<file path="config.mk">
export PLATFORM = ihp-sg13g2
export DESIGN_NAME = p4_router_ctrl_initiator_flat
export DESIGN_NICKNAME = d
export VERILOG_FILES = /design/src/rtl/p4_router_ctrl_initiator_if.sv /design/src/rtl/p4_router_ctrl_initiator.sv /design/src/flat_wrapper.sv
export SDC_FILE = /design/constraint.sdc
export NUM_CORES = 1
export LEC_CHECK = 0
export BUFFER_PORTS_ARGS = -buffer_cell sg13g2_buf_1
export CAP_MARGIN = 20
export CORE_ASPECT_RATIO = 1.1
export CORE_UTILIZATION = 49
export DETAILED_ROUTE_END_ITERATION = 12
export GPL_TIMING_DRIVEN = 0
export PLACE_DENSITY = 0.81
export SETUP_SLACK_MARGIN = 0.3
export SKIP_CTS_REPAIR_TIMING = 1
export SYNTH_ARGS = -nofsm -noshare
export SYNTH_HDL_FRONTEND = slang
export SYNTH_SLANG_ARGS = --single-unit
</file>
<file path="constraint.sdc">
create_clock -name clk -period 1.9 [get_ports clk]
set_input_delay 0.38 -clock clk [delete_from_list [all_inputs] [get_ports clk]]
set_output_delay 0.38 -clock clk [all_outputs]
set_load 0.02 [all_outputs]
</file>
<file path="src/rtl/p4_router_ctrl_initiator_if.sv">
// AXI4-Lite bus bundle between the P4 router control initiator and the
// VNP4 s_axi control port. clk is carried so both ends share one clock net.
interface AXI4Lite_int #(
    parameter int ADDR_WIDTH = 15,
    parameter int DATA_WIDTH = 32
) (
    input logic clk
);
    logic [ADDR_WIDTH-1:0]   awaddr;
    logic [2:0]              awprot;
    logic                    awvalid;
    logic                    awready;
    logic [DATA_WIDTH-1:0]   wdata;
    logic [DATA_WIDTH/8-1:0] wstrb;
    logic                    wvalid;
    logic                    wready;
    logic [1:0]              bresp;
    logic                    bvalid;
    logic                    bready;
    logic [ADDR_WIDTH-1:0]   araddr;
    logic [2:0]              arprot;
    logic                    arvalid;
    logic                    arready;
    logic [DATA_WIDTH-1:0]   rdata;
    logic [1:0]              rresp;
    logic                    rvalid;
    logic                    rready;

    modport Master (
        input  clk,
        output awaddr, awprot, awvalid, input awready,
        output wdata, wstrb, wvalid, input wready,
        input  bresp, bvalid, output bready,
        output araddr, arprot, arvalid, input arready,
        input  rdata, rresp, rvalid, output rready
    );

    modport Slave (
        input  clk,
        input  awaddr, awprot, awvalid, output awready,
        input  wdata, wstrb, wvalid, output wready,
        output bresp, bvalid, input bready,
        input  araddr, arprot, arvalid, output arready,
        output rdata, rresp, rvalid, input rready
    );
endinterface

</file>
<file path="src/rtl/p4_router_ctrl_initiator.sv">
// AXI4-Lite initiator for the VNP4 control port. Turns one valid/ready
// command into one AXI4-Lite read or write, one transaction in flight, and
// returns a single response. A per-transaction watchdog aborts a hung slave.
module p4_router_ctrl_initiator #(
    parameter int ADDR_WIDTH     = 15,
    parameter int DATA_WIDTH     = 32,
    parameter int TIMEOUT_CYCLES = 1024
) (
    input  logic                    clk,
    input  logic                    aresetn,
    input  logic                    cmd_valid,
    output logic                    cmd_ready,
    input  logic                    cmd_write,
    input  logic [ADDR_WIDTH-1:0]   cmd_addr,
    input  logic [DATA_WIDTH-1:0]   cmd_wdata,
    input  logic [DATA_WIDTH/8-1:0] cmd_wstrb,
    output logic                    rsp_valid,
    input  logic                    rsp_ready,
    output logic [DATA_WIDTH-1:0]   rsp_rdata,
    output logic [1:0]              rsp_resp,
    output logic                    rsp_timeout,
    AXI4Lite_int.Master             control
);
    localparam int CNT_W = $clog2(TIMEOUT_CYCLES);
    localparam logic [CNT_W-1:0] CNT_MAX = CNT_W'(TIMEOUT_CYCLES - 1);

    generate
        if (DATA_WIDTH != 32) begin : g_dw_chk
            $error("p4_router_ctrl_initiator: DATA_WIDTH must be 32");
        end
        if (TIMEOUT_CYCLES < 2) begin : g_to_chk
            $error("p4_router_ctrl_initiator: TIMEOUT_CYCLES must be >= 2");
        end
    endgenerate

    typedef enum logic [2:0] {IDLE, WR, WR_B, RD, RD_R, RSP} state_t;

    typedef struct packed {
        logic awvalid;
        logic wvalid;
        logic bready;
        logic arvalid;
        logic rready;
    } bus_t;

    typedef struct packed {
        logic                  valid;
        logic [DATA_WIDTH-1:0] rdata;
        logic [1:0]            resp;
        logic                  timeout;
    } rsp_t;

    state_t                  state_q, state_d;
    logic [CNT_W-1:0]        cnt_q, cnt_d;
    bus_t                    bus_q, bus_d;
    rsp_t                    rsp_q, rsp_d;
    logic                    rdy_q, rdy_d;
    logic [ADDR_WIDTH-1:0]   addr_q, addr_d;
    logic [DATA_WIDTH-1:0]   wdata_q, wdata_d;
    logic [DATA_WIDTH/8-1:0] wstrb_q, wstrb_d;
    logic                    at_lim;
    logic                    abort;

    // Every output comes straight from a flop; reset kills all valids at once.
    always_ff @(posedge clk or negedge aresetn) begin
        if (!aresetn) begin
            state_q <= IDLE;
            cnt_q   <= '0;
            bus_q   <= '0;
            rsp_q   <= '0;
            rdy_q   <= 1'b0;
            addr_q  <= '0;
            wdata_q <= '0;
            wstrb_q <= '0;
        end else begin
            state_q <= state_d;
            cnt_q   <= cnt_d;
            bus_q   <= bus_d;
            rsp_q   <= rsp_d;
            rdy_q   <= rdy_d;
            addr_q  <= addr_d;
            wdata_q <= wdata_d;
            wstrb_q <= wstrb_d;
        end
    end

    // Next state and next registered outputs; a completing handshake is
    // checked before the watchdog so it wins on the limit cycle.
    always_comb begin
        state_d = state_q;
        cnt_d   = cnt_q;
        bus_d   = bus_q;
        rsp_d   = rsp_q;
        addr_d  = addr_q;
        wdata_d = wdata_q;
        wstrb_d = wstrb_q;
        abort   = 1'b0;
        at_lim  = (cnt_q == CNT_MAX);

        // Saturate so a transfer that moves WR->WR_B on the limit cycle
        // times out on the following cycle instead of wrapping.
        if (state_q inside {WR, WR_B, RD, RD_R})
            cnt_d = at_lim ? cnt_q : cnt_q + 1'b1;

        case (state_q)
            IDLE: begin
                if (cmd_valid && rdy_q) begin
                    cnt_d  = '0;
                    addr_d = cmd_addr;
                    if (cmd_write) begin
                        wdata_d       = cmd_wdata;
                        wstrb_d       = cmd_wstrb;
                        bus_d.awvalid = 1'b1;
                        bus_d.wvalid  = 1'b1;
                        state_d       = WR;
                    end else begin
                        bus_d.arvalid = 1'b1;
                        state_d       = RD;
                    end
                end
            end
            WR: begin
                if (bus_q.awvalid && control.awready) bus_d.awvalid = 1'b0;
                if (bus_q.wvalid && control.wready)   bus_d.wvalid  = 1'b0;
                if (!bus_d.awvalid && !bus_d.wvalid) begin
                    bus_d.bready = 1'b1;
                    state_d      = WR_B;
                end else if (at_lim) begin
                    abort = 1'b1;
                end
            end
            WR_B: begin
                if (control.bvalid) begin
                    rsp_d        = '{valid: 1'b1, rdata: '0, resp: control.bresp, timeout: 1'b0};
                    bus_d.bready = 1'b0;
                    state_d      = RSP;
                end else if (at_lim) begin
                    abort = 1'b1;
                end
            end
            RD: begin
                if (control.arready) begin
                    bus_d.arvalid = 1'b0;
                    bus_d.rready  = 1'b1;
                    state_d       = RD_R;
                end else if (at_lim) begin
                    abort = 1'b1;
                end
            end
            RD_R: begin
                if (control.rvalid) begin
                    rsp_d        = '{valid: 1'b1, rdata: control.rdata, resp: control.rresp, timeout: 1'b0};
                    bus_d.rready = 1'b0;
                    state_d      = RSP;
                end else if (at_lim) begin
                    abort = 1'b1;
                end
            end
            RSP: begin
                if (rsp_ready) begin
                    rsp_d.valid = 1'b0;
                    state_d     = IDLE;
                end
            end
            default: state_d = IDLE;
        endcase

        // Abandon the hung transfer: drop every valid/ready, report SLVERR.
        if (abort) begin
            bus_d   = '0;
            rsp_d   = '{valid: 1'b1, rdata: '0, resp: 2'b10, timeout: 1'b1};
            state_d = RSP;
        end
    end

    assign rdy_d = (state_d == IDLE);

    assign cmd_ready   = rdy_q;
    assign rsp_valid   = rsp_q.valid;
    assign rsp_rdata   = rsp_q.rdata;
    assign rsp_resp    = rsp_q.resp;
    assign rsp_timeout = rsp_q.timeout;

    assign control.awaddr  = addr_q;
    assign control.awprot  = 3'b000;
    assign control.awvalid = bus_q.awvalid;
    assign control.wdata   = wdata_q;
    assign control.wstrb   = wstrb_q;
    assign control.wvalid  = bus_q.wvalid;
    assign control.bready  = bus_q.bready;
    assign control.araddr  = addr_q;
    assign control.arprot  = 3'b000;
    assign control.arvalid = bus_q.arvalid;
    assign control.rready  = bus_q.rready;
endmodule

</file>
<file path="src/flat_wrapper.sv">
// flat-port wrapper written by rule: the top's interface ports become plain ports
module p4_router_ctrl_initiator_flat 
#(
    parameter int ADDR_WIDTH     = 15,
    parameter int DATA_WIDTH     = 32,
    parameter int TIMEOUT_CYCLES = 1024
)
  (clk, aresetn, cmd_valid, cmd_ready, cmd_write, cmd_addr, cmd_wdata, cmd_wstrb, rsp_valid, rsp_ready, rsp_rdata, rsp_resp, rsp_timeout, control_awaddr, control_awprot, control_awvalid, control_awready, control_wdata, control_wstrb, control_wvalid, control_wready, control_bresp, control_bvalid, control_bready, control_araddr, control_arprot, control_arvalid, control_arready, control_rdata, control_rresp, control_rvalid, control_rready);
  AXI4Lite_int #(.ADDR_WIDTH(ADDR_WIDTH), .DATA_WIDTH(DATA_WIDTH)) control_i (.clk(clk));
  input  logic clk;
  input  logic aresetn;
  input  logic cmd_valid;
  output logic cmd_ready;
  input  logic cmd_write;
  input  logic [ADDR_WIDTH-1:0] cmd_addr;
  input  logic [DATA_WIDTH-1:0] cmd_wdata;
  input  logic [DATA_WIDTH/8-1:0] cmd_wstrb;
  output logic rsp_valid;
  input  logic rsp_ready;
  output logic [DATA_WIDTH-1:0] rsp_rdata;
  output logic [1:0] rsp_resp;
  output logic rsp_timeout;
  output wire logic [$bits(control_i.awaddr)-1:0] control_awaddr;
  output wire logic [$bits(control_i.awprot)-1:0] control_awprot;
  output wire logic [$bits(control_i.awvalid)-1:0] control_awvalid;
  input wire logic [$bits(control_i.awready)-1:0] control_awready;
  output wire logic [$bits(control_i.wdata)-1:0] control_wdata;
  output wire logic [$bits(control_i.wstrb)-1:0] control_wstrb;
  output wire logic [$bits(control_i.wvalid)-1:0] control_wvalid;
  input wire logic [$bits(control_i.wready)-1:0] control_wready;
  input wire logic [$bits(control_i.bresp)-1:0] control_bresp;
  input wire logic [$bits(control_i.bvalid)-1:0] control_bvalid;
  output wire logic [$bits(control_i.bready)-1:0] control_bready;
  output wire logic [$bits(control_i.araddr)-1:0] control_araddr;
  output wire logic [$bits(control_i.arprot)-1:0] control_arprot;
  output wire logic [$bits(control_i.arvalid)-1:0] control_arvalid;
  input wire logic [$bits(control_i.arready)-1:0] control_arready;
  input wire logic [$bits(control_i.rdata)-1:0] control_rdata;
  input wire logic [$bits(control_i.rresp)-1:0] control_rresp;
  input wire logic [$bits(control_i.rvalid)-1:0] control_rvalid;
  output wire logic [$bits(control_i.rready)-1:0] control_rready;
  assign control_awaddr = control_i.awaddr;
  assign control_awprot = control_i.awprot;
  assign control_awvalid = control_i.awvalid;
  assign control_i.awready = control_awready;
  assign control_wdata = control_i.wdata;
  assign control_wstrb = control_i.wstrb;
  assign control_wvalid = control_i.wvalid;
  assign control_i.wready = control_wready;
  assign control_i.bresp = control_bresp;
  assign control_i.bvalid = control_bvalid;
  assign control_bready = control_i.bready;
  assign control_araddr = control_i.araddr;
  assign control_arprot = control_i.arprot;
  assign control_arvalid = control_i.arvalid;
  assign control_i.arready = control_arready;
  assign control_i.rdata = control_rdata;
  assign control_i.rresp = control_rresp;
  assign control_i.rvalid = control_rvalid;
  assign control_rready = control_i.rready;
  p4_router_ctrl_initiator #(.ADDR_WIDTH(ADDR_WIDTH), .DATA_WIDTH(DATA_WIDTH), .TIMEOUT_CYCLES(TIMEOUT_CYCLES)) u_core (.clk(clk), .aresetn(aresetn), .cmd_valid(cmd_valid), .cmd_ready(cmd_ready), .cmd_write(cmd_write), .cmd_addr(cmd_addr), .cmd_wdata(cmd_wdata), .cmd_wstrb(cmd_wstrb), .rsp_valid(rsp_valid), .rsp_ready(rsp_ready), .rsp_rdata(rsp_rdata), .rsp_resp(rsp_resp), .rsp_timeout(rsp_timeout), .control(control_i));
endmodule
</file>
==> results of run 1 <==
-- sequential cells by signal, indices dropped and copies added, names as in the netlist, 2 cells and up --
signal / cells
u_core.state_q: 3
u_core.control.wstrb: 4
u_core.rsp_resp: 2
u_core.cnt_q: 10
u_core.control.wdata: 32
u_core.rsp_rdata: 32
u_core.control.araddr: 15
-- synthesized netlist by cell type, types with 3 or more instances --
cell type	instances	share of area (%)
nor3_1	3	0.32
nand2_1	11	0.94
a21oi_1	14	1.5
nor2_1	19	1.6
and3_1	3	0.45
inv_1	10	0.64
buf_4	3	0.51
buf_1	24	2.0
buf_16	3	1.6
mux2_1	84	18
o21ai_1	9	0.96
nand2b_1	5	0.53
xor2_1	6	1.0
nand4_1	4	0.51
buf_2	5	0.53
and2_1	34	3.6
nand3_1	6	0.64
or2_1	5	0.53
dfrbpq_1	106	61
-- layer usage --
| layer | vias to the layer above | GRT usage [%] | share of wire (%) |
|---|---|---|---|
| Metal5 | - | 0 | 0 |
| Metal4 | 0 | 0.08027 | 1.1 |
| Metal3 | 39 | 14.81 | 48 |
| Metal2 | 1629 | 20.87 | 51 |
| Metal1 | 1882 | - | - |
-- stage by stage --
| step | area (um2) | total power, mW | setup slack [ns] |
|---|---|---|---|
| after global routing | 10830 | 9.524 | 0.2738 |
| after global placement | 10050 | 7.767 | -1.133 |
| after CTS | 10720 | 9.078 | 0.008227 |
| after floorplan | 8571 | 6.832 | 0.5809 |
| after detailed placement | 10300 | 7.894 | 0.02007 |
| final | 10830 | 9.081 | 0.3677 |
-- worst paths after layout --
| path | end | slack, ns | cells after the start |
|---|---|---|---|
| setup / recovery | u_core.rsp_rdata[16] | 0.37 | 11 |
| hold / removal | u_core.control.wdata[23] | 0.23 | 2 |
| setup reg to reg | u_core.rsp_rdata[16] | 0.37 | 11 |
| hold reg to reg | u_core.rsp_timeout | 0.30 | 2 |
| max in group asynchronous | u_core.rsp_rdata[11] | 0.71 | 6 |
| min in group asynchronous | u_core.control.wdata[9] | 0.49 | 3 |
-- cell type report --
cell class | count | area share (%)
Inverter | 10 | 0.5027
Clock inverter | 6 | 0.3016
Buffer | 36 | 3.904
Tie cell | 6 | 0.4021
Clock buffer | 17 | 3.619
Sequential cell | 106 | 47.96
Timing Repair Buffer | 243 | 16.92
Multi-Input combinational cell | 223 | 26.39
-- report_power, final --
group	internal (mW)	switching, mW
logic	1.48	1.61
registers	4.46	0.360
clock network	0.645	0.528
-- logic make-up (layout without fill, tap and decap cells) --
family	count (synthesis)	after routing
buffers and inverters	46	312
muxes	84	84
DFF	106	106
AOI/OAI and AO/OA	31	31
and+or+nand+nor	100	100
other	1	6
xor gates and xnor gates	8	8
-- critical path, stage by stage, from the launching register on --
cell      delay [ns]
dfrbpq_1        0.17
buf_4           0.09
buf_4           0.11
mux2_1          0.17
or2_1           0.11
o21ai_1         0.09
a21oi_2         0.12
nor2_2          0.09
buf_8           0.10
buf_16          0.07
buf_4           0.12
mux2_1          0.17
==> results.py, run 1 <==
metrics = {
    "synthesis": {
        "muxShareOfSynthArea_pct": 17.86,
        "yosys.area_share.xor_xnor_pct": 1.361,
        "synth_area_per_cell_um2": 22.70,
        "yosys_warnings": 1,
        "syn_area_mm2": 0.008535,
        "synth_flop_cell": "dfrbpq_1",
        "netlist_instances": 376,
        "yosys.area_share.simple_pct": 10.59,
        "synth_comb_area_leader": "multiplexers",
        "synth.distinct_cells": 32,
        "ys_ff_latch": 106,
        "synth-compound-area-share_pct": 3.677,
        "yosysSeqAreaShare_pct": 60.84,
    },
    "pwr": {
        "vdd.ir_drop.worst_mv": 6.860,
        "power-per-cell-area_mw_per_mm2": 838.6,
        "power.static_leakage_nw": 463.7,
    },
    "cells_and_area": {
        "fin_cells": 647,
        "multi_input_area_mm2": 0.002858,
        "post-route-util_pct": 63.52,
        "antenna_cells": 0,
        "area_growth_pct": 26.87,
        "drive_gt1_share_pct": 6.646,
        "fill_cells": 814,
        "layout_commonest_cell": "buf_1",
        "mostFrequentLayoutCells": "buf_1, dfrbpq_1, mux2_1",
        "seqCellArea_mm2": 0.005193,
        "fin_nets": 740,
    },
    "clock_network": {
        "clockRootBuffer": "buf_4",
        "cts.sinks": 106,
        "cts_tree": "built",
        "insertion_delay_ns": 0.34,
        "cts_made_buffers": 17,
        "cts.path.max_buffers": 2,
        "htreeDepth": 4,
        "clk_pin_slew_ns": 0.04,
    },
    "sta": {
        "final.min_clock_period_ns": 1.532,
        "grt_setup_unrepaired": "yes",
        "drv_fanout": 1,
        "fin_tns_setup_ns": 0,
        "worst_pin_slew_ns": 0.3659,
        "relSlewSlack_pct": 85.41,
        "finalSetupViolations": 0,
        "hold_slack_ns": 0.2276,
        "fin_crit_sh_pct": 80.65,
        "slew_violations": 0,
        "final_hold_viol_count": 0,
        "fmax_mhz": 652.6,
        "fin_skew_ns": 0.003393,
    },
    "setup_path": {
        "worstSetupPathType": "reg2reg",
        "crit_arrival_ns": 1.75,
        "crit_path_end_kind": "flip-flop",
        "start_kind": "flip-flop",
        "regToRegStartpoint": "u_core.state_q[0]",
        "path_max_fanout": 8,
        "critPathRequiredTime_ns": 2.12,
        "crit_start": "u_core.state_q[0]",
    },
    "placed_design": {
        "place_inst": 619,
        "port_buffers": 204,
        "post-dp-hpwl_mm": 15.01,
        "routabilityCongestion": 0.5738,
    },
    "drt": {
        "metal3_length_mm": 8.696,
        "route.detailed.drc": 0,
        "first_iter_violations": 109,
        "avgViaCountPerCell": 5.487,
        "ant_nets": 0,
        "drt-wirelength-per-cell_um": 27.89,
        "wl_metal4_um": 203,
        "wl_mm": 18.05,
        "wirelength_metal2_mm": 9.146,
        "vias": 3550,
        "first_pass_iters": 4,
    },
    "global_routing": {
        "first_global_vias": 3897,
        "grt_usage_pct": 8.782,
        "grt_pass1_wl_mm": 27.75,
        "grt_max_degree": 17,
        "overflow": 0,
        "antenna_found_initial": 0,
    },
    "die": {
        "chipHeight_um": 173.4,
        "start_util_pct": 50.06,
        "dieArea_mm2": 0.02789,
        "tap-cell-count": 0,
        "num_rows": 36,
        "core_area_mm2": 0.01705,
        "die_w_um": 160.8,
        "pin_count": 211,
    },
    "flow_run": {
        "drv_cap": 0,
    },
    "status": {
        "status": "finished, violations left",
        "violations": "fanout limit",
    },
    "hold_path": {
        "min-delay-start": "cmd_wdata[23]",
        "hp-class": "in2reg",
    },
}
Power figures use the tool's default switching activity.
==> run 2: changes to the inputs <==
--- a/config.mk
+++ b/config.mk
@@ -5,6 +5,7 @@
 export SDC_FILE = /design/constraint.sdc
 export NUM_CORES = 1
 export LEC_CHECK = 0
+export ABC_AREA = 1
 export BUFFER_PORTS_ARGS = -buffer_cell sg13g2_buf_1
 export CAP_MARGIN = 20
 export CORE_ASPECT_RATIO = 1.1
==> constraint.sdc (replaced) <==
create_clock -name clk -period 1.5 [get_ports clk]
set_input_delay 0.3 -clock clk [delete_from_list [all_inputs] [get_ports clk]]
set_output_delay 0.3 -clock clk [all_outputs]
set_load 0.02 [all_outputs]
==> results.py, run 2 <==
metrics = {
    "status": {
        "status": "finished, violations left",
        "violations": "fanout limit, setup timing",
    },
    "clock_network": {
        "clk_pin_slew_ns": 0.04,
        "clockRootBuffer": "buf_4",
        "cts_made_buffers": 17,
        "cts.sinks": 106,
        "cts.path.max_buffers": 2,
        "cts_tree": "built",
        "htreeDepth": 4,
        "insertion_delay_ns": 0.34,
    },
    "cells_and_area": {
        "design_area_mm2": 0.01216,
        "mostFrequentLayoutCells": "buf_1, dfrbpq_1, nand2_1",
        "antenna_cells": 0,
        "layout_commonest_cell": "buf_1",
        "fin_nets": 842,
        "drive_gt1_share_pct": 16.56,
        "post-route-util_pct": 71.05,
        "area_growth_pct": 41.64,
        "fill_cells": 741,
        "fin_cells": 749,
    },
    "global_routing": {
        "grt_pass1_wl_mm": 29.32,
        "first_global_vias": 4142,
        "grt_usage_pct": 9.197,
        "overflow": 0,
        "grt_max_degree": 17,
        "antenna_found_initial": 0,
    },
    "setup_path": {
        "crit_path_end": "u_core.rsp_rdata[0]",
        "crit_path_end_kind": "flip-flop",
        "worstReg2RegEnd": "u_core.rsp_rdata[0]",
        "critPathRequiredTime_ns": 1.70,
        "worstSetupPathType": "reg2reg",
        "start_kind": "flip-flop",
        "r2r_slack_ns": -0.009,
        "crit_start": "u_core.state_q[1]",
        "worstRegToRegCells": 15,
        "crit_arrival_ns": 1.71,
        "path_max_fanout": 8,
        "regToRegStartpoint": "u_core.state_q[1]",
    },
    "sta": {
        "fin_crit_sh_pct": 100.6,
        "drv_fanout": 1,
        "slew_violations": 0,
        "final_hold_viol_count": 0,
        "relSlewSlack_pct": 90.26,
        "grt_setup_unrepaired": "yes",
        "setup_slack_ns": -0.008704,
        "finalSetupViolations": 5,
        "fin_skew_ns": 0.003324,
        "worst_pin_slew_ns": 0.2442,
        "final.min_clock_period_ns": 1.509,
        "fmax_mhz": 662.8,
        "hold_slack_ns": 0.1290,
    },
    "pwr": {
        "total_power_mw": 12.44,
        "swShare_pct": 29.21,
        "p_sw_mw": 3.632,
        "power.static_leakage_nw": 413.3,
        "power_frac_clock_pct": 12.1,
        "intPower_mw": 8.803,
        "power_frac_comb_pct": 38.9,
        "pwr-share-seq_pct": 49.0,
        "power-per-cell-area_mw_per_mm2": 1023,
        "vdd.ir_drop.worst_mv": 11.45,
    },
    "synthesis": {
        "synth_flop_cell": "dfrbpq_1",
        "synth_area_per_cell_um2": 19.87,
        "ys_ff_latch": 106,
        "synth.distinct_cells": 28,
        "yosysSeqAreaShare_pct": 60.49,
        "synth_most_common_cell": "dfrbpq_1",
        "syn_area_mm2": 0.008584,
        "yosys-top-cells-area": "dfrbpq_1, mux2_1, nand2_1, o21ai_1, buf_1",
        "yosys.area.top_type": "dfrbpq_1",
        "netlist_top_cells_count": "dfrbpq_1, nand2_1, mux2_1",
        "yosys_warnings": 1,
        "yosysTopAreaCellShare_pct": 60.49,
        "netlist_instances": 432,
    },
    "drt": {
        "first_iter_violations": 272,
        "vias": 4122,
        "first_pass_iters": 4,
        "wl_mm": 20.95,
        "route.detailed.drc": 0,
        "ant_nets": 0,
        "drt-wirelength-per-cell_um": 27.97,
        "avgViaCountPerCell": 5.503,
    },
    "flow_run": {
        "drv_cap": 0,
    },
    "die": {
        "core_area_mm2": 0.01711,
        "num_rows": 36,
        "chipHeight_um": 173.8,
        "dieArea_mm2": 0.02802,
        "die_w_um": 161.2,
        "tap-cell-count": 0,
        "pin_count": 211,
        "start_util_pct": 50.16,
    },
    "placed_design": {
        "place_inst": 678,
        "post-dp-hpwl_mm": 16.08,
        "port_buffers": 204,
        "placed_cell_area_mm2": 0.01051,
        "routabilityCongestion": 0.5919,
    },
    "hold_path": {
        "hp-class": "in2reg",
    },
}
-- run 2: changes by cell type after synthesis, sizes merged, moves of 4 or more --
cell | previous run | this run
nor2 | 21 | 15
and2 | 34 | 2
o21ai | 9 | 38
xor2 | 6 | 0
nand2 | 11 | 106
inv | 10 | 25
nand4 | 4 | 0
mux2 | 84 | 51
-- run 2: power by group through the flow --
stage,Clock (mW),Sequential [mW],Combinational [mW]
finish,1.50,6.10,4.84
global route,1.63,6.20,5.15
CTS,1.52,6.07,3.93
detailed placement,0,6.11,3.91
global placement,0,6.08,3.75
floorplan,0,6.68,1.93
-- run 2: routing by layer --
layer,GRT usage (%),wire length [um],share of wire (%)
Metal2,22.55,11110,53
Metal3,15.03,9330,45
Metal4,0,506,2.4
Metal5,0,0,0
-- run 2: worst min-delay path by stage --
stage | depth (start not counted) | to | slack [ns] | startpoint
final | 3 | u_core.rsp_rdata[7] | 0.13 | control_rdata[7]
after global routing | 2 | u_core.control.wdata[1] | 0.11 | cmd_wdata[1]
after CTS | 3 | u_core.rsp_rdata[13] | 0.11 | control_rdata[13]
after detailed placement | 2 | u_core.rsp_valid | 0.28 | u_core.rsp_valid
after global placement | 2 | u_core.rsp_rdata[14] | 0.27 | u_core.rsp_rdata[14]
after floorplan | 2 | u_core.cnt_q[8] | 0.27 | u_core.cnt_q[8]
-- run 2: cells by family (layout without fill, tap and decap cells) --
group / count (synthesis) / count (layout) / share of synthesized area (%)
other cells: 1 / 6 / 0.08455
flops: 106 / 106 / 60.49
simple gates: 151 / 151 / 14.12
xor+xnor: 4 / 4 / 0.6764
mux: 51 / 51 / 10.78
compound gates: 55 / 55 / 5.940
buf+inv: 64 / 376 / 7.905
-- run 2: worst max-delay path, stage by stage, from the launching register on --
cell and delay (ns):
dfrbpq_2 0.23, inv_4 0.04, nor2_2 0.09, nand3_1 0.17, nand2_2 0.08, nor2_2 0.04, nor2b_2 0.06, buf_8 0.08
buf_16 0.07, nor2b_2 0.04, nand2_2 0.03, nand2_2 0.07, buf_16 0.11, buf_16 0.08, buf_16 0.07, o21ai_1 0.09
-- run 2: metrics by stage --
step           setup WS (ns)   TNS, ns
2_1_floorplan         0.2581         0
5_1_grt              -0.1373    -3.586
4_1_cts              -0.3463    -11.82
6_report           -0.008704  -0.02137
3_3_place_gp          -1.477   -154.27
3_5_place_dp         -0.4626    -16.14
-- run 2: layout make-up --
cell class,instances,area (um2),area share (%)
Clock inverter,6,32.66,0.2686
Clock buffer,17,391.9,3.223
Timing Repair Buffer,289,2691,22.13
Multi-Input combinational cell,261,2859,23.52
Buffer,39,769.3,6.327
Inverter,25,166.9,1.373
Tie cell,6,43.55,0.3582
Sequential cell,106,5204,42.80
==> run 3: changes to the inputs <==
--- a/config.mk
+++ b/config.mk
@@ -13,6 +13,7 @@
 export DETAILED_ROUTE_END_ITERATION = 12
 export GPL_TIMING_DRIVEN = 0
 export PLACE_DENSITY = 0.81
+export REMOVE_ABC_BUFFERS = 1
 export SETUP_SLACK_MARGIN = 0.3
 export SKIP_CTS_REPAIR_TIMING = 1
 export SYNTH_ARGS = -nofsm -noshare
==> results.py, run 3 (same netlist as run 2, synthesis figures left out) <==
metrics = {
    "status": {
        "violations": "fanout limit",
        "status": "finished, violations left",
    },
    "hold_path": {
        "whs_endpoint": "u_core.rsp_rdata[1]",
        "min-delay-start": "control_rdata[1]",
        "hold_depth": 3,
        "hp-class": "in2reg",
    },
    "drt": {
        "drt-wirelength-per-cell_um": 28.10,
        "ant_nets": 0,
        "wl_mm": 20.35,
        "first_pass_iters": 4,
        "avgViaCountPerCell": 5.569,
        "route.detailed.drc": 0,
        "vias": 4032,
        "first_iter_violations": 229,
    },
    "clock_network": {
        "htreeDepth": 4,
        "cts.path.max_buffers": 2,
        "cts_tree": "built",
        "cts_made_buffers": 17,
        "clockRootBuffer": "buf_4",
        "clk_pin_slew_ns": 0.04,
        "cts.sinks": 106,
        "insertion_delay_ns": 0.33,
    },
    "setup_path": {
        "regToRegStartpoint": "u_core.state_q[1]",
        "worstRegToRegCells": 15,
        "crit_family": "simple AND/OR/NAND/NOR gates",
        "cp_num_buf_inv": 6,
        "worst_path_max_delay_cell": "dfrbpq_2",
        "worstPathCellList": "inv_4 -> nor2_2 -> nand3_1 -> nand2_2 -> nor2_2 -> nor2b_2 -> nor2b_2 -> nand2_2 -> nand2_2 -> buf_8 -> buf_16 -> buf_16 -> buf_16 -> buf_16 -> o21ai_1",
        "critical_path.max_stage_delay_ns": 0.23,
        "start_kind": "flip-flop",
        "path_max_fanout": 8,
        "crit_arrival_ns": 1.69,
        "critPathRequiredTime_ns": 1.70,
        "crit_path_end_kind": "flip-flop",
        "r2r_slack_ns": 0.01,
        "worstReg2RegEnd": "u_core.rsp_rdata[29]",
        "worstSetupPathType": "reg2reg",
        "cpMostUsedCell": "buf_16",
    },
    "placed_design": {
        "post-dp-hpwl_mm": 15.21,
        "port_buffers": 204,
        "place_ws_ns": -0.4700,
        "placed_cell_area_mm2": 0.009918,
        "routabilityCongestion": 0.5583,
        "place_inst": 650,
    },
    "cells_and_area": {
        "mostFrequentLayoutCells": "buf_1, dfrbpq_1, nand2_1",
        "layout_commonest_cell": "buf_1",
        "fill_cells": 752,
        "fin_nets": 817,
        "antenna_cells": 0,
        "area_growth_pct": 37.45,
        "drive_gt1_share_pct": 16.44,
        "design_area_mm2": 0.01180,
        "post-route-util_pct": 68.95,
        "fin_cells": 724,
    },
    "sta": {
        "hold_slack_ns": 0.1356,
        "slew_violations": 0,
        "relSlewSlack_pct": 90.34,
        "fin_skew_ns": 0.006692,
        "worst_pin_slew_ns": 0.2421,
        "drv_fanout": 1,
        "finalSetupViolations": 0,
        "setup_slack_ns": 0.01217,
        "fin_crit_sh_pct": 99.19,
        "grt_setup_unrepaired": "yes",
        "fin_tns_setup_ns": 0,
        "final_hold_viol_count": 0,
        "final.min_clock_period_ns": 1.488,
        "fmax_mhz": 672.1,
    },
    "global_routing": {
        "first_global_vias": 3990,
        "antenna_found_initial": 0,
        "grt_usage_pct": 8.833,
        "overflow": 0,
        "grt_max_degree": 17,
        "grt_pass1_wl_mm": 28.54,
    },
    "die": {
        "num_rows": 36,
        "chipHeight_um": 173.8,
        "die_w_um": 161.2,
        "tap-cell-count": 0,
        "core_area_mm2": 0.01711,
        "pin_count": 211,
        "start_util_pct": 50.16,
        "dieArea_mm2": 0.02802,
    },
    "flow_run": {
        "drv_cap": 0,
    },
    "pwr": {
        "vdd.ir_drop.worst_mv": 13.37,
        "power.static_leakage_nw": 433.8,
        "total_power_mw": 12.27,
        "power-per-cell-area_mw_per_mm2": 1040,
    },
}
-- run 3: worst max-delay path by stage --
| stage | cells past startpoint | end | slack (ns) | start |
|---|---|---|---|---|
| after floorplan | 5 | u_core.control.wdata[0] | -0.76 | u_core.state_q[1] |
| after global placement | 1 | u_core.control.araddr[8] | -1.47 | aresetn |
| after detailed placement | 18 | u_core.rsp_rdata[29] | -0.47 | control_wready |
| after CTS | 15 | u_core.rsp_rdata[29] | -0.34 | u_core.state_q[2] |
| after global routing | 13 | u_core.control.wvalid | -0.06 | u_core.state_q[0] |
| final | 15 | u_core.rsp_rdata[29] | 0.01 | u_core.state_q[1] |
-- run 3: per-layer routing --
metal | routed length (um) | vias to the layer above | track usage, %
Metal1 | - | 2060 | -
Metal2 | 10730 | 1873 | 21.37
Metal3 | 9131 | 99 | 14.59
Metal4 | 481 | 0 | 0.09574
Metal5 | 0 | - | 0
-- run 3: worst register-to-register path, stage delays in order (launching register included) --
cell,delay (ns)
dfrbpq_2,0.23
inv_4,0.04
nor2_2,0.11
nand3_1,0.18
nand2_2,0.08
nor2_2,0.04
nor2b_2,0.08
nor2b_2,0.05
nand2_2,0.03
nand2_2,0.05
buf_8,0.09
buf_16,0.08
buf_16,0.07
buf_16,0.08
buf_16,0.07
o21ai_1,0.09
-- run 3: area by class of cell --
type                       instances  area [um2]  area share, %
multi-input combinational        261        2850          24.16
clock buffer                      17       391.9          3.322
tie                                6       43.55         0.3691
inverter                          25       148.8          1.261
sequential                       106        5202          44.09
clock inverter                     6       32.66         0.2768
timing repair buffer             303        3130          26.53
-- run 3: power breakdown --
part	switching (mW)	internal (mW)	total, mW
clock	0.696	0.817	1.51
combinational	2.40	2.30	4.70
sequential	0.458	5.60	6.06
total	3.55	8.72	12.3
